--- src/rtl/decoder_pkg.sv ---
// Shared types for the scanning one-hot decoder.
// Holds the FSM state enum and the default-width one-hot helper.
package decoder_pkg;

    localparam int DEF_SEL_W = 3;
    localparam int DEF_OUT_W = 2 ** DEF_SEL_W;

    typedef enum logic [1:0] {
        IDLE,
        STATIC,
        DRIVE,
        BLANK
    } state_t;

    function automatic logic [DEF_OUT_W-1:0] onehot(
        input logic [DEF_SEL_W-1:0] sel
    );
        logic [DEF_OUT_W-1:0] y;
        y      = '0;
        y[sel] = 1'b1;
        return y;
    endfunction

endpackage

--- src/rtl/decoder_onehot.sv ---
// Combinational SEL_W -> 2**SEL_W one-hot decoder with enable.
// Disabled output is all-zero; polarity is applied by the caller.
import decoder_pkg::*;

module decoder_onehot #(
    parameter int SEL_W = DEF_SEL_W
) (
    input  logic [SEL_W-1:0]      sel,
    input  logic                  en,
    output logic [2**SEL_W-1:0]   y
);

    logic [2**SEL_W-1:0] hot;

    generate
        if (SEL_W == DEF_SEL_W) begin : g_pkg
            assign hot = onehot(sel);
        end else begin : g_shift
            assign hot = {{(2**SEL_W-1){1'b0}}, 1'b1} << sel;
        end
    endgenerate

    assign y = en ? hot : '0;

endmodule

--- src/rtl/decoder_scan_n.sv ---
// One-hot decoder with static and auto-scan modes for multiplexed displays.
// All outputs are registered from the next-state decode.
import decoder_pkg::*;

module decoder_scan_n #(
    parameter int SEL_W     = DEF_SEL_W,
    parameter int DWELL_W   = 16,
    parameter int BLANK_CYC = 2
) (
    input  logic                 i_clk,
    input  logic                 i_rst_n,
    input  logic                 i_en,
    input  logic                 i_mode,
    input  logic [SEL_W-1:0]     i_sel,
    input  logic                 i_opt,
    input  logic [DWELL_W-1:0]   i_dwell,
    input  logic [SEL_W-1:0]     i_last,
    output logic [2**SEL_W-1:0]  o_y,
    output logic [SEL_W-1:0]     o_idx,
    output logic                 o_valid,
    output logic                 o_wrap
);

    localparam int OUT_W = 2 ** SEL_W;
    localparam int BLK_W = (BLANK_CYC > 0) ? $clog2(BLANK_CYC + 1) : 1;
    localparam logic [BLK_W-1:0] BLK_LAST =
        BLK_W'((BLANK_CYC > 0) ? BLANK_CYC - 1 : 0);

    state_t             state;
    state_t             state_nx;
    logic [SEL_W-1:0]   idx;
    logic [SEL_W-1:0]   idx_nx;
    logic [SEL_W-1:0]   idx_adv;
    logic [DWELL_W-1:0] dwell_cnt;
    logic [DWELL_W-1:0] dwell_nx;
    logic [DWELL_W-1:0] dwell_eff;
    logic [BLK_W-1:0]   blank_cnt;
    logic [BLK_W-1:0]   blank_nx;
    logic               wrap_nx;
    logic               dwell_done;
    logic               at_end;
    logic               active;
    logic [OUT_W-1:0]   hot;

    // Dwell of zero behaves as one cycle; limits are sampled live.
    assign dwell_eff  = (i_dwell == '0) ? DWELL_W'(1) : i_dwell;
    assign dwell_done = dwell_cnt >= (dwell_eff - DWELL_W'(1));
    assign at_end     = idx >= i_last;
    assign idx_adv    = at_end ? '0 : idx + SEL_W'(1);
    assign active     = (state_nx == STATIC) || (state_nx == DRIVE);

    always_comb begin
        state_nx = state;
        idx_nx   = idx;
        dwell_nx = dwell_cnt;
        blank_nx = blank_cnt;
        wrap_nx  = 1'b0;
        if (!i_en) begin
            state_nx = IDLE;
            idx_nx   = '0;
            dwell_nx = '0;
            blank_nx = '0;
        end else if (!i_mode) begin
            state_nx = STATIC;
            idx_nx   = i_sel;
            dwell_nx = '0;
            blank_nx = '0;
        end else begin
            unique case (state)
                IDLE, STATIC: begin
                    state_nx = DRIVE;
                    idx_nx   = '0;
                    dwell_nx = '0;
                    blank_nx = '0;
                end
                DRIVE: begin
                    if (!dwell_done) begin
                        dwell_nx = dwell_cnt + DWELL_W'(1);
                    end else if (BLANK_CYC > 0) begin
                        state_nx = BLANK;
                        dwell_nx = '0;
                        blank_nx = '0;
                    end else begin
                        idx_nx   = idx_adv;
                        dwell_nx = '0;
                        wrap_nx  = at_end;
                    end
                end
                BLANK: begin
                    if (blank_cnt >= BLK_LAST) begin
                        state_nx = DRIVE;
                        idx_nx   = idx_adv;
                        blank_nx = '0;
                        wrap_nx  = at_end;
                    end else begin
                        blank_nx = blank_cnt + BLK_W'(1);
                    end
                end
                default: begin
                    state_nx = IDLE;
                    idx_nx   = '0;
                    dwell_nx = '0;
                    blank_nx = '0;
                end
            endcase
        end
    end

    decoder_onehot #(
        .SEL_W (SEL_W)
    ) u_onehot (
        .sel (idx_nx),
        .en  (active),
        .y   (hot)
    );

    always_ff @(posedge i_clk) begin
        if (!i_rst_n) begin
            state     <= IDLE;
            idx       <= '0;
            dwell_cnt <= '0;
            blank_cnt <= '0;
            o_y       <= '1;
            o_valid   <= 1'b0;
            o_wrap    <= 1'b0;
        end else begin
            state     <= state_nx;
            idx       <= idx_nx;
            dwell_cnt <= dwell_nx;
            blank_cnt <= blank_nx;
            o_y       <= i_opt ? hot : ~hot;
            o_valid   <= active;
            o_wrap    <= wrap_nx;
        end
    end

    assign o_idx = idx;

endmodule

--- config.mk ---
export PLATFORM = ihp-sg13g2
export DESIGN_NAME = decoder_scan_n
export DESIGN_NICKNAME = d
export VERILOG_FILES = /design/src/rtl/decoder_pkg.sv /design/src/rtl/decoder_onehot.sv /design/src/rtl/decoder_scan_n.sv
export SDC_FILE = /design/constraint.sdc
export NUM_CORES = 1
export LEC_CHECK = 0
export BUFFER_PORTS_ARGS = -buffer_cell sg13g2_buf_2
export CAP_MARGIN = 20
export CORE_UTILIZATION = 23
export CTS_CLUSTER_DIAMETER = 200
export CTS_CLUSTER_SIZE = 7
export DETAILED_ROUTE_END_ITERATION = 16
export PLACE_DENSITY = 0.45
export SLEW_MARGIN = 0
export SYNTH_ARGS = -nofsm -noshare
export SYNTH_HDL_FRONTEND = slang
export SYNTH_SLANG_ARGS = --single-unit
--- constraint.sdc ---
create_clock -name i_clk -period 5.1 [get_ports i_clk]
set_input_delay 1.275 -clock i_clk [delete_from_list [all_inputs] [get_ports i_clk]]
set_output_delay 1.275 -clock i_clk [all_outputs]
set_load 0.03 [all_outputs]
==> qor.yml, run 1 <==
floorplanning:
  start_util: 0.235
  fp.dieW_um: 173
  ios: 40
  placement_rows: 36
  well_tap_count: 0
  dieArea_sq_um: 30000
  die_y_um: 173
  core_area_sq_um: 18700
worst_setup_path:
  crit_path_start: "i_dwell[1]"
  worstPathRequired_ns: 5.20
  crit_type: "input port to register"
  r2r_slack_ns: 3.13
  startpoint_type: "input port"
  endpoint_kind: "register"
  critPathArrivalTime_ns: 3.56
  worstReg2RegStart: "dwell_cnt[1]"
  worstPathMaxFanout: 8
global_route:
  grt_max_degree: 9
  overflow: 0
  antenna_found_initial: 0
  grt_pass1_vias: 2432
  track_usage: 0.0413
  grt_pass1_wl_um: 14600
timing:
  fmax_ghz: 0.289
  tightest_slew_ns: 0.399
  min_period_ns: 3.46
  slew_violations: 0
  finalSetupTns_ns: 0
  relSlewSlack: 0.841
  grt_setup_unrepaired: "false"
  setup_violations: 0
  drv_fanout: 0
  hold_violations: 0
  clock_skew_ns: 0.00506
  finalCritPeriodShare: 0.678
power:
  power_w: 0.000519
  power_density_nw_per_um2: 102
  p_leak_nw: 863
  vdd_drop_max_mv: 0.506
run_status:
  status: "complete, no violations"
drt:
  drt_first_pass_iters: 4
  drt-initial-drc-count: 114
  drt-total-wl_um: 8730
  drcViolationCount: 0
  via_count: 2307
  vias_per_cell: 6.02
  ant_nets: 0
  wire_per_inst_um: 22.8
cts:
  cts-htree-levels: 3
  cts.reportedPaths.clkPinSlew_ns: 0.04
  cts_resized: 0
  postCtsSetupRepairBufs: 0
  insertion_delay_ns: 0.22
  cts_tree: "built"
  ctsHoldBuffers: 0
  cts_root_buf: "buf_4"
  cts.sinks: 32
  cts_buffers: 9
  clockBufferDepth: 2
logic_synthesis:
  ys.flop_type: "dfrbpq_1"
  ys_seq_elements: 32
  syn_area_per_cell_sq_um: 14.5
  synthCells: 303
  ys_types: 36
  syn_area_sq_um: 4400
  yosysWarnings: 1
  seq_area_frac_synth: 0.356
cells_and_area:
  area_growth_pct: 15.2
  layout_commonest_cell: "buf_2"
  layout_common_cells: "buf_2, dfrbpq_1, tiehi"
  n_antenna_cell: 0
  nNetsFinal: 412
  drive_above_1_share: 0.183
run:
  maxCapViolations: 0
worst_hold_path:
  hp-start: "dwell_cnt[2]"
  worstHoldPathType: "register to register"
placement:
  io_buffers: 39
  routabilityCongestion: 0.502
  hpwl_um: 7080
-- per-stage QoR --
step                cells  area (sq um)  hold WS, ns  utilization  worst slack, ns
floorplan             334          4620        0.285            -             2.07
global placement      374          4940        0.319        0.263             1.47
detailed placement    374          4940        0.322        0.263             1.43
CTS                   383          5070        0.334        0.270             1.67
global route          383          5070        0.356        0.270             1.40
finish                383          5070        0.327        0.270             1.64
-- cell type report --
class | instances | area [sq um]
tie | 32 | 232
timing repair buffer | 48 | 419
fill | 1328 | 13700
inverter | 22 | 120
multi-input combinational | 240 | 2600
sequential | 32 | 1570
clock buffer | 9 | 131
-- flip-flops by register name, summed over array words and instances (netlist names) --
register and cells:
dwell_cnt 16, o_y 8, o_idx 3, state 2, blank_cnt 1, o_valid 1
o_wrap 1
-- where the power goes --
group          switching, W  internal, W  total [W]
logic             0.0000321    0.0000211  0.0000532
clock network     0.0000587    0.0000644   0.000124
registers        0.00000192     0.000340   0.000342
-- worst max-delay path: stages --
cell and delay (ns):
buf_2 0.07, buf_1 0.13, or4_1 0.36, nor4_1 0.35
o21ai_1 0.11, a22oi_1 0.14, o21ai_1 0.10, a221oi_1 0.18
a221oi_1 0.16, o21ai_1 0.13, buf_1 0.22, buf_1 0.24
nor3_1 0.08
-- cells in the mapped netlist (8+ instances only) --
library cell / n / area, sq um
nor2_1: 20 / 145
nand2b_1: 8 / 72.6
nor2_2: 10 / 109
a21oi_1: 28 / 254
nand2_1: 20 / 145
a221oi_1: 10 / 145
inv_1: 22 / 120
a21o_1: 12 / 152
dfrbpq_1: 32 / 1570
nand3_1: 9 / 81.6
nor4_1: 9 / 98.0
o21ai_1: 24 / 218
nor3_1: 12 / 109
mux2_1: 16 / 290
-- worst paths after layout --
path                        end  depth (start not counted)
hold reg to reg    dwell_cnt[2]                          2
setup reg to reg  dwell_cnt[12]                         11
hold / removal     dwell_cnt[2]                          2
setup / recovery  dwell_cnt[12]                         13
-- layer usage --
| metal | up-vias | GRT usage | wire, um |
|---|---|---|---|
| Metal5 | - | 0 | 0 |
| Metal4 | 0 | 0 | 59 |
| Metal3 | 22 | 0.0696 | 4160 |
| Metal2 | 1030 | 0.0984 | 4510 |
| Metal1 | 1255 | - | - |
-- cells by family after synthesis --
family	share of synthesized area
XOR/XNOR	0.0231
buffers and inverters	0.0515
flip-flops	0.356
AND/OR/NAND/NOR	0.309
AO/OA/AOI/OAI	0.192
other	0.00165
multiplexers	0.0660
(Power assumes the default switching activity.)
==> inputs of run 2 (changes only) <==
Settings changed: PLACE_DENSITY 0.45 to 0.47.
Clock period 5.1 ns to 2.9 ns, I/O delays scaled along.
==> run 2 against run 1 <==
Clock power rose by 76%. Combinational power rose by 79%. Global-route usage fell by 0.19 points. Flip-flop and latch count did not move.
==> qor.yml, run 2 (synthesis results as in run 1) <==
cells_and_area:
  layout_common_cells: "buf_2, dfrbpq_1, tiehi"  # unchanged
  largest_register_ffs: 16  # unchanged
  layout_commonest_cell: "buf_2"  # unchanged
  drive_above_1_share: 0.189  # was 0.183
  n_antenna_cell: 0  # unchanged
  seqCellArea_sq_um: 1570  # unchanged
  nNetsFinal: 416  # was 412
  area_growth_pct: 16.6  # was 15.2%
  fillCellCount: 1315  # was 1328
  multiInputGateArea_sq_um: 2600  # unchanged
  regMostFlops: "dwell_cnt"  # unchanged
global_route:
  grt_max_degree: 9  # unchanged
  grt_pass1_wl_um: 14000  # was 14600 um
  grt_pass1_vias: 2332  # was 2432
  antenna_found_initial: 0  # unchanged
  overflow: 0  # unchanged
  track_usage: 0.0394  # was 0.0413
power:
  p_leak_nw: 861  # was 863 nW
  pwr-share-clk: 0.238  # was 0.239
  swShare: 0.179  # about the same
  share_seq_of_total_power: 0.658  # was 0.659
  power_density_nw_per_um2: 178  # was 102 nW/um^2
  power.combinational.fraction: 0.104  # was 0.102
  power_w: 0.000915  # was 0.000519 W
  internal_power_w: 0.000750  # was 0.000426 W
  switchingPower_w: 0.000164  # was 0.0000927 W
  vdd_drop_max_mv: 1.96  # was 0.506 mV
floorplanning:
  placement_rows: 36  # unchanged
  ios: 40  # unchanged
  dieArea_sq_um: 30000  # unchanged
  fp.dieW_um: 173  # unchanged
  die_y_um: 173  # unchanged
  core_area_sq_um: 18700  # unchanged
  start_util: 0.235  # unchanged
  well_tap_count: 0  # unchanged
drt:
  wl_metal3_um: 4200  # was 4160 um
  drt-initial-drc-count: 78  # was 114
  via_count: 2286  # was 2307
  dr_wl_metal4_um: 47  # was 59 um
  highest-signal-layer: "Metal4"  # unchanged
  vias_per_cell: 5.91  # was 6.02
  drt_first_pass_iters: 4  # unchanged
  metal2_length_um: 4400  # was 4510 um
  wire_per_inst_um: 22.3  # was 22.8 um
  drcViolationCount: 0  # unchanged
  ant_nets: 0  # unchanged
  drt-total-wl_um: 8650  # was 8730 um
worst_setup_path:
  worstPathRequired_ns: 3.00  # was 5.20 ns
  startpoint_type: "input port"  # unchanged
  endpoint_kind: "register"  # unchanged
  crit_type: "input port to register"  # unchanged
  critPathArrivalTime_ns: 2.70  # was 3.56 ns
  worstPathMaxFanout: 8  # unchanged
cts:
  cts_root_buf: "buf_4"  # unchanged
  postCtsSetupRepairBufs: 0  # unchanged
  cts.reportedPaths.clkPinSlew_ns: 0.04  # about the same
  insertion_delay_ns: 0.22  # about the same
  cts-htree-levels: 3  # unchanged
  cts_buffers: 9  # unchanged
  clockBufferDepth: 2  # unchanged
  cts_tree: "built"  # unchanged
  cts_resized: 0  # unchanged
  ctsHoldBuffers: 0  # unchanged
  cts.sinks: 32  # unchanged
timing:
  slew_violations: 0  # unchanged
  setup_slack_ns: 0.296  # was 1.64 ns
  hold_violations: 0  # unchanged
  hold_ws_ns: 0.327  # about the same
  finalSetupTns_ns: 0  # unchanged
  tightest_slew_ns: 0.355  # was 0.399 ns
  drv_fanout: 0  # unchanged
  setup_violations: 0  # unchanged
  finalCritPeriodShare: 0.898
  fmax_ghz: 0.384
  clock_skew_ns: 0.00484  # was 0.00506 ns
  min_period_ns: 2.60
  grt_setup_unrepaired: "false"  # unchanged
  relSlewSlack: 0.858  # was 0.841
placement:
  hpwl_um: 7010  # was 7080 um
  io_buffers: 39  # unchanged
  pre_cts_slack_ns: 0.0564  # was 1.43 ns
  routabilityCongestion: 0.504  # was 0.502
worst_hold_path:
  worstHoldPathType: "register to register"  # unchanged
run:
  maxCapViolations: 0  # unchanged
run_status:
  status: "complete, no violations"  # unchanged
[run 2: critical path, stage by stage]
cell and delay, ns:
buf_2 0.09, or4_1 0.24, buf_1 0.15, or3_2 0.22
a221oi_1 0.17, a21o_1 0.11, a22oi_1 0.07, a221oi_1 0.27
a221oi_1 0.17, o21ai_1 0.15, buf_8 0.12, buf_2 0.14
nor3_1 0.06
[run 2: worst paths after layout]
| check | from | depth (start not counted) | slack [ns] | to |
|---|---|---|---|---|
| worst max register to register | state[0] | 9 | 0.99 | dwell_cnt[15] |
| worst max-delay path | i_dwell[3] | 13 | 0.30 | dwell_cnt[4] |
| worst min-delay path | dwell_cnt[2] | 2 | 0.33 | dwell_cnt[2] |
| worst min register to register | dwell_cnt[2] | 2 | 0.33 | dwell_cnt[2] |
[run 2: power by group through the flow]
stage | Combinational [W] | Clock, W | Sequential, W
floorplan | 0.0000504 | 0 | 0.000615
global placement | 0.0000943 | 0 | 0.000608
detailed placement | 0.0000946 | 0 | 0.000608
CTS | 0.0000952 | 0.000229 | 0.000602
global route | 0.000105 | 0.000247 | 0.000602
finish | 0.0000950 | 0.000218 | 0.000602
[run 2: per-stage QoR]
stage	cell area, sq um	util	std cells
6_report	5130	0.274	387
5_1_grt	5130	0.274	387
4_1_cts	5130	0.274	387
3_5_place_dp	5000	0.267	378
3_3_place_gp	5000	0.267	378
2_1_floorplan	4620	-	334
[run 2: cell type report]
| cell class | count | share of cell area |
|---|---|---|
| clock buffer | 9 | 0.0255 |
| inverter | 22 | 0.0233 |
| multi-input combinational | 240 | 0.506 |
| sequential | 32 | 0.306 |
| tie | 32 | 0.0453 |
| timing repair buffer | 52 | 0.0941 |
[run 2: per-layer routing]
layer   vias up  track usage
Metal5        -            0
Metal4        0            0
Metal3       20       0.0680
Metal2      998       0.0920
Metal1     1268            -
==> inputs of run 3 (changes only) <==
Settings changed: BUFFER_PORTS_ARGS -buffer_cell sg13g2_buf_2 to -buffer_cell sg13g2_buf_4.
==> run 3 against run 2 <==
Clock power barely moved. Clock skew grew 0.0031 ns. Global-route usage rose by 0.18 points. Non-clock buffer count grew 6. Cell count rose by 1.6%. Power rose by 1.1%. Via count is 2.7% higher. Setup slack gained 0.10 ns. Die area unchanged. Largest power group unchanged.
==> qor.yml, run 3 (synthesis results as in run 1) <==
power:
  internal_power_w: 0.000761  # was 0.000750 W
  power_density_nw_per_um2: 171  # was 178 nW/um^2
  share_seq_of_total_power: 0.652  # was 0.658
  switchingPower_w: 0.000162  # was 0.000164 W
  power.combinational.fraction: 0.115  # was 0.104
  p_leak_nw: 845  # was 861 nW
  vdd_drop_max_mv: 2.08  # was 1.96 mV
  swShare: 0.176  # was 0.179
  pwr-share-clk: 0.233  # was 0.238
worst_setup_path:
  crit_buf_inv: 4  # unchanged
  worstPathMaxFanout: 8  # unchanged
  startpoint_type: "input port"  # unchanged
  cp_slowest_cell: "or4_1"  # was a221oi_1
  worstPathRequired_ns: 3.00  # about the same
  critPathArrivalTime_ns: 2.60  # was 2.70 ns
  cpPeakStageDelay_ns: 0.28  # was 0.27 ns
  cp_top_family: "simple AND/OR/NAND/NOR gates"  # was compound AO/OA/AOI/OAI gates
  r2r_slack_ns: 0.96  # was 0.99 ns
  endpoint_kind: "register"  # unchanged
  cp_cell_sequence: "buf_4, or4_1, buf_1, nor4_1, buf_1, mux2_1, a221oi_1, nor2_1, o21ai_1, a21o_1, buf_2, a21oi_1, mux2_1"  # was buf_2, or4_1, buf_1, or3_2, a221oi_1, a21o_1, a22oi_1, a221oi_1, a221oi_1, o21ai_1, buf_8, buf_2, nor3_1
  crit_type: "input port to register"  # unchanged
global_route:
  overflow: 0  # unchanged
  track_usage: 0.0412  # was 0.0394
  grt_pass1_vias: 2468  # was 2332
  antenna_found_initial: 0  # unchanged
  grt_pass1_wl_um: 14600  # was 14000 um
  grt_max_degree: 9  # unchanged
cts:
  clockBufferDepth: 2  # unchanged
  postCtsSetupRepairBufs: 0  # unchanged
  ctsHoldBuffers: 0  # unchanged
  cts-htree-levels: 3  # unchanged
  cts_buffers: 9  # unchanged
  cts.sinks: 32  # unchanged
  cts.reportedPaths.clkPinSlew_ns: 0.04  # about the same
  cts_root_buf: "buf_4"  # unchanged
  cts_tree: "built"  # unchanged
  insertion_delay_ns: 0.22  # about the same
  cts_resized: 0  # unchanged
timing:
  setup_violations: 0  # unchanged
  drv_fanout: 0  # unchanged
  min_period_ns: 2.50  # was 2.60 ns
  relSlewSlack: 0.861  # was 0.858
  hold_violations: 0  # unchanged
  grt_setup_unrepaired: "false"  # unchanged
  fmax_ghz: 0.399  # was 0.384 GHz
  tightest_slew_ns: 0.349  # was 0.355 ns
  finalCritPeriodShare: 0.863  # was 0.898
  clock_skew_ns: 0.00790  # was 0.00484 ns
  slew_violations: 0  # unchanged
  setup_slack_ns: 0.396  # was 0.296 ns
  finalSetupTns_ns: 0  # unchanged
cells_and_area:
  largest_register_ffs: 16  # unchanged
  area_growth_pct: 22.5  # was 16.6%
  layout_common_cells: "buf_4, dfrbpq_1, tiehi"  # was buf_2, dfrbpq_1, tiehi
  layout_commonest_cell: "buf_4"  # was buf_2
  nNetsFinal: 422  # was 416
  regMostFlops: "dwell_cnt"  # unchanged
  drive_above_1_share: 0.191  # was 0.189
  instances_no_fill: 393  # was 387
  n_antenna_cell: 0  # unchanged
placement:
  routabilityCongestion: 0.504  # about the same
  io_buffers: 39  # unchanged
  hpwl_um: 7180  # was 7010 um
  pre_cts_slack_ns: 0.159  # was 0.0564 ns
  placed_cells: 384  # was 378
floorplanning:
  die_y_um: 173  # unchanged
  core_area_sq_um: 18700  # unchanged
  dieArea_sq_um: 30000  # unchanged
  well_tap_count: 0  # unchanged
  placement_rows: 36  # unchanged
  start_util: 0.235  # unchanged
  fp.dieW_um: 173  # unchanged
  ios: 40  # unchanged
drt:
  drt-initial-drc-count: 84  # was 78
  vias_per_cell: 5.97  # was 5.91
  ant_nets: 0  # unchanged
  wire_per_inst_um: 22.5  # was 22.3 um
  drcViolationCount: 0  # unchanged
  via_count: 2347  # was 2286
  drt_first_pass_iters: 4  # unchanged
  drt-total-wl_um: 8820  # was 8650 um
worst_hold_path:
  worstHoldPathType: "register to register"  # unchanged
run_status:
  status: "complete, no violations"  # unchanged
run:
  maxCapViolations: 0  # unchanged
## run 3: final timing paths
check / start / cells after the start / endpoint
worst min-delay path: dwell_cnt[2] / 2 / dwell_cnt[2]
worst max-delay path: i_dwell[9] / 13 / o_y[6]
worst min register to register: dwell_cnt[2] / 2 / dwell_cnt[2]
worst max register to register: state[0] / 9 / dwell_cnt[15]
## run 3: power by group through the flow
stage / sequential, W / combinational (W) / clock (W)
3_3_place_gp: 0.000609 / 0.000106 / 0
5_1_grt: 0.000602 / 0.000117 / 0.000243
3_5_place_dp: 0.000609 / 0.000106 / 0
6_report: 0.000602 / 0.000107 / 0.000215
4_1_cts: 0.000602 / 0.000107 / 0.000225
2_1_floorplan: 0.000615 / 0.0000504 / 0
## run 3: area by class of cell
| class | count | area, sq um |
|---|---|---|
| Multi-Input combinational cell | 240 | 2600 |
| Fill cell | 1328 | 13400 |
| Inverter | 22 | 120 |
| Timing Repair Buffer | 58 | 742 |
| Tie cell | 32 | 232 |
| Clock buffer | 9 | 131 |
| Sequential cell | 32 | 1570 |
## run 3: tightest hold or removal path: stages, from the launching register on
cell	delay, ns
dfrbpq_1	0.20
a21oi_1	0.05
nor3_1	0.03
## run 3: metal layers
metal / GRT usage / part of all wire / wire length (um) / up-vias
Metal5: 0 / 0 / 0 / -
Metal4: 0 / 0.0060 / 53 / 0
Metal3: 0.0723 / 0.49 / 4370 / 20
Metal2: 0.0947 / 0.50 / 4400 / 1042
Metal1: - / - / - / 1285
## run 3: through the flow
step	power, W	hold slack [ns]	utilization	area, sq um
finish	0.000924	0.318	0.288	5390
global route	0.000963	0.348	0.288	5390
CTS	0.000934	0.324	0.288	5390
detailed placement	0.000715	0.314	0.281	5260
global placement	0.000715	0.308	0.281	5260
floorplan	0.000666	0.285	-	4620
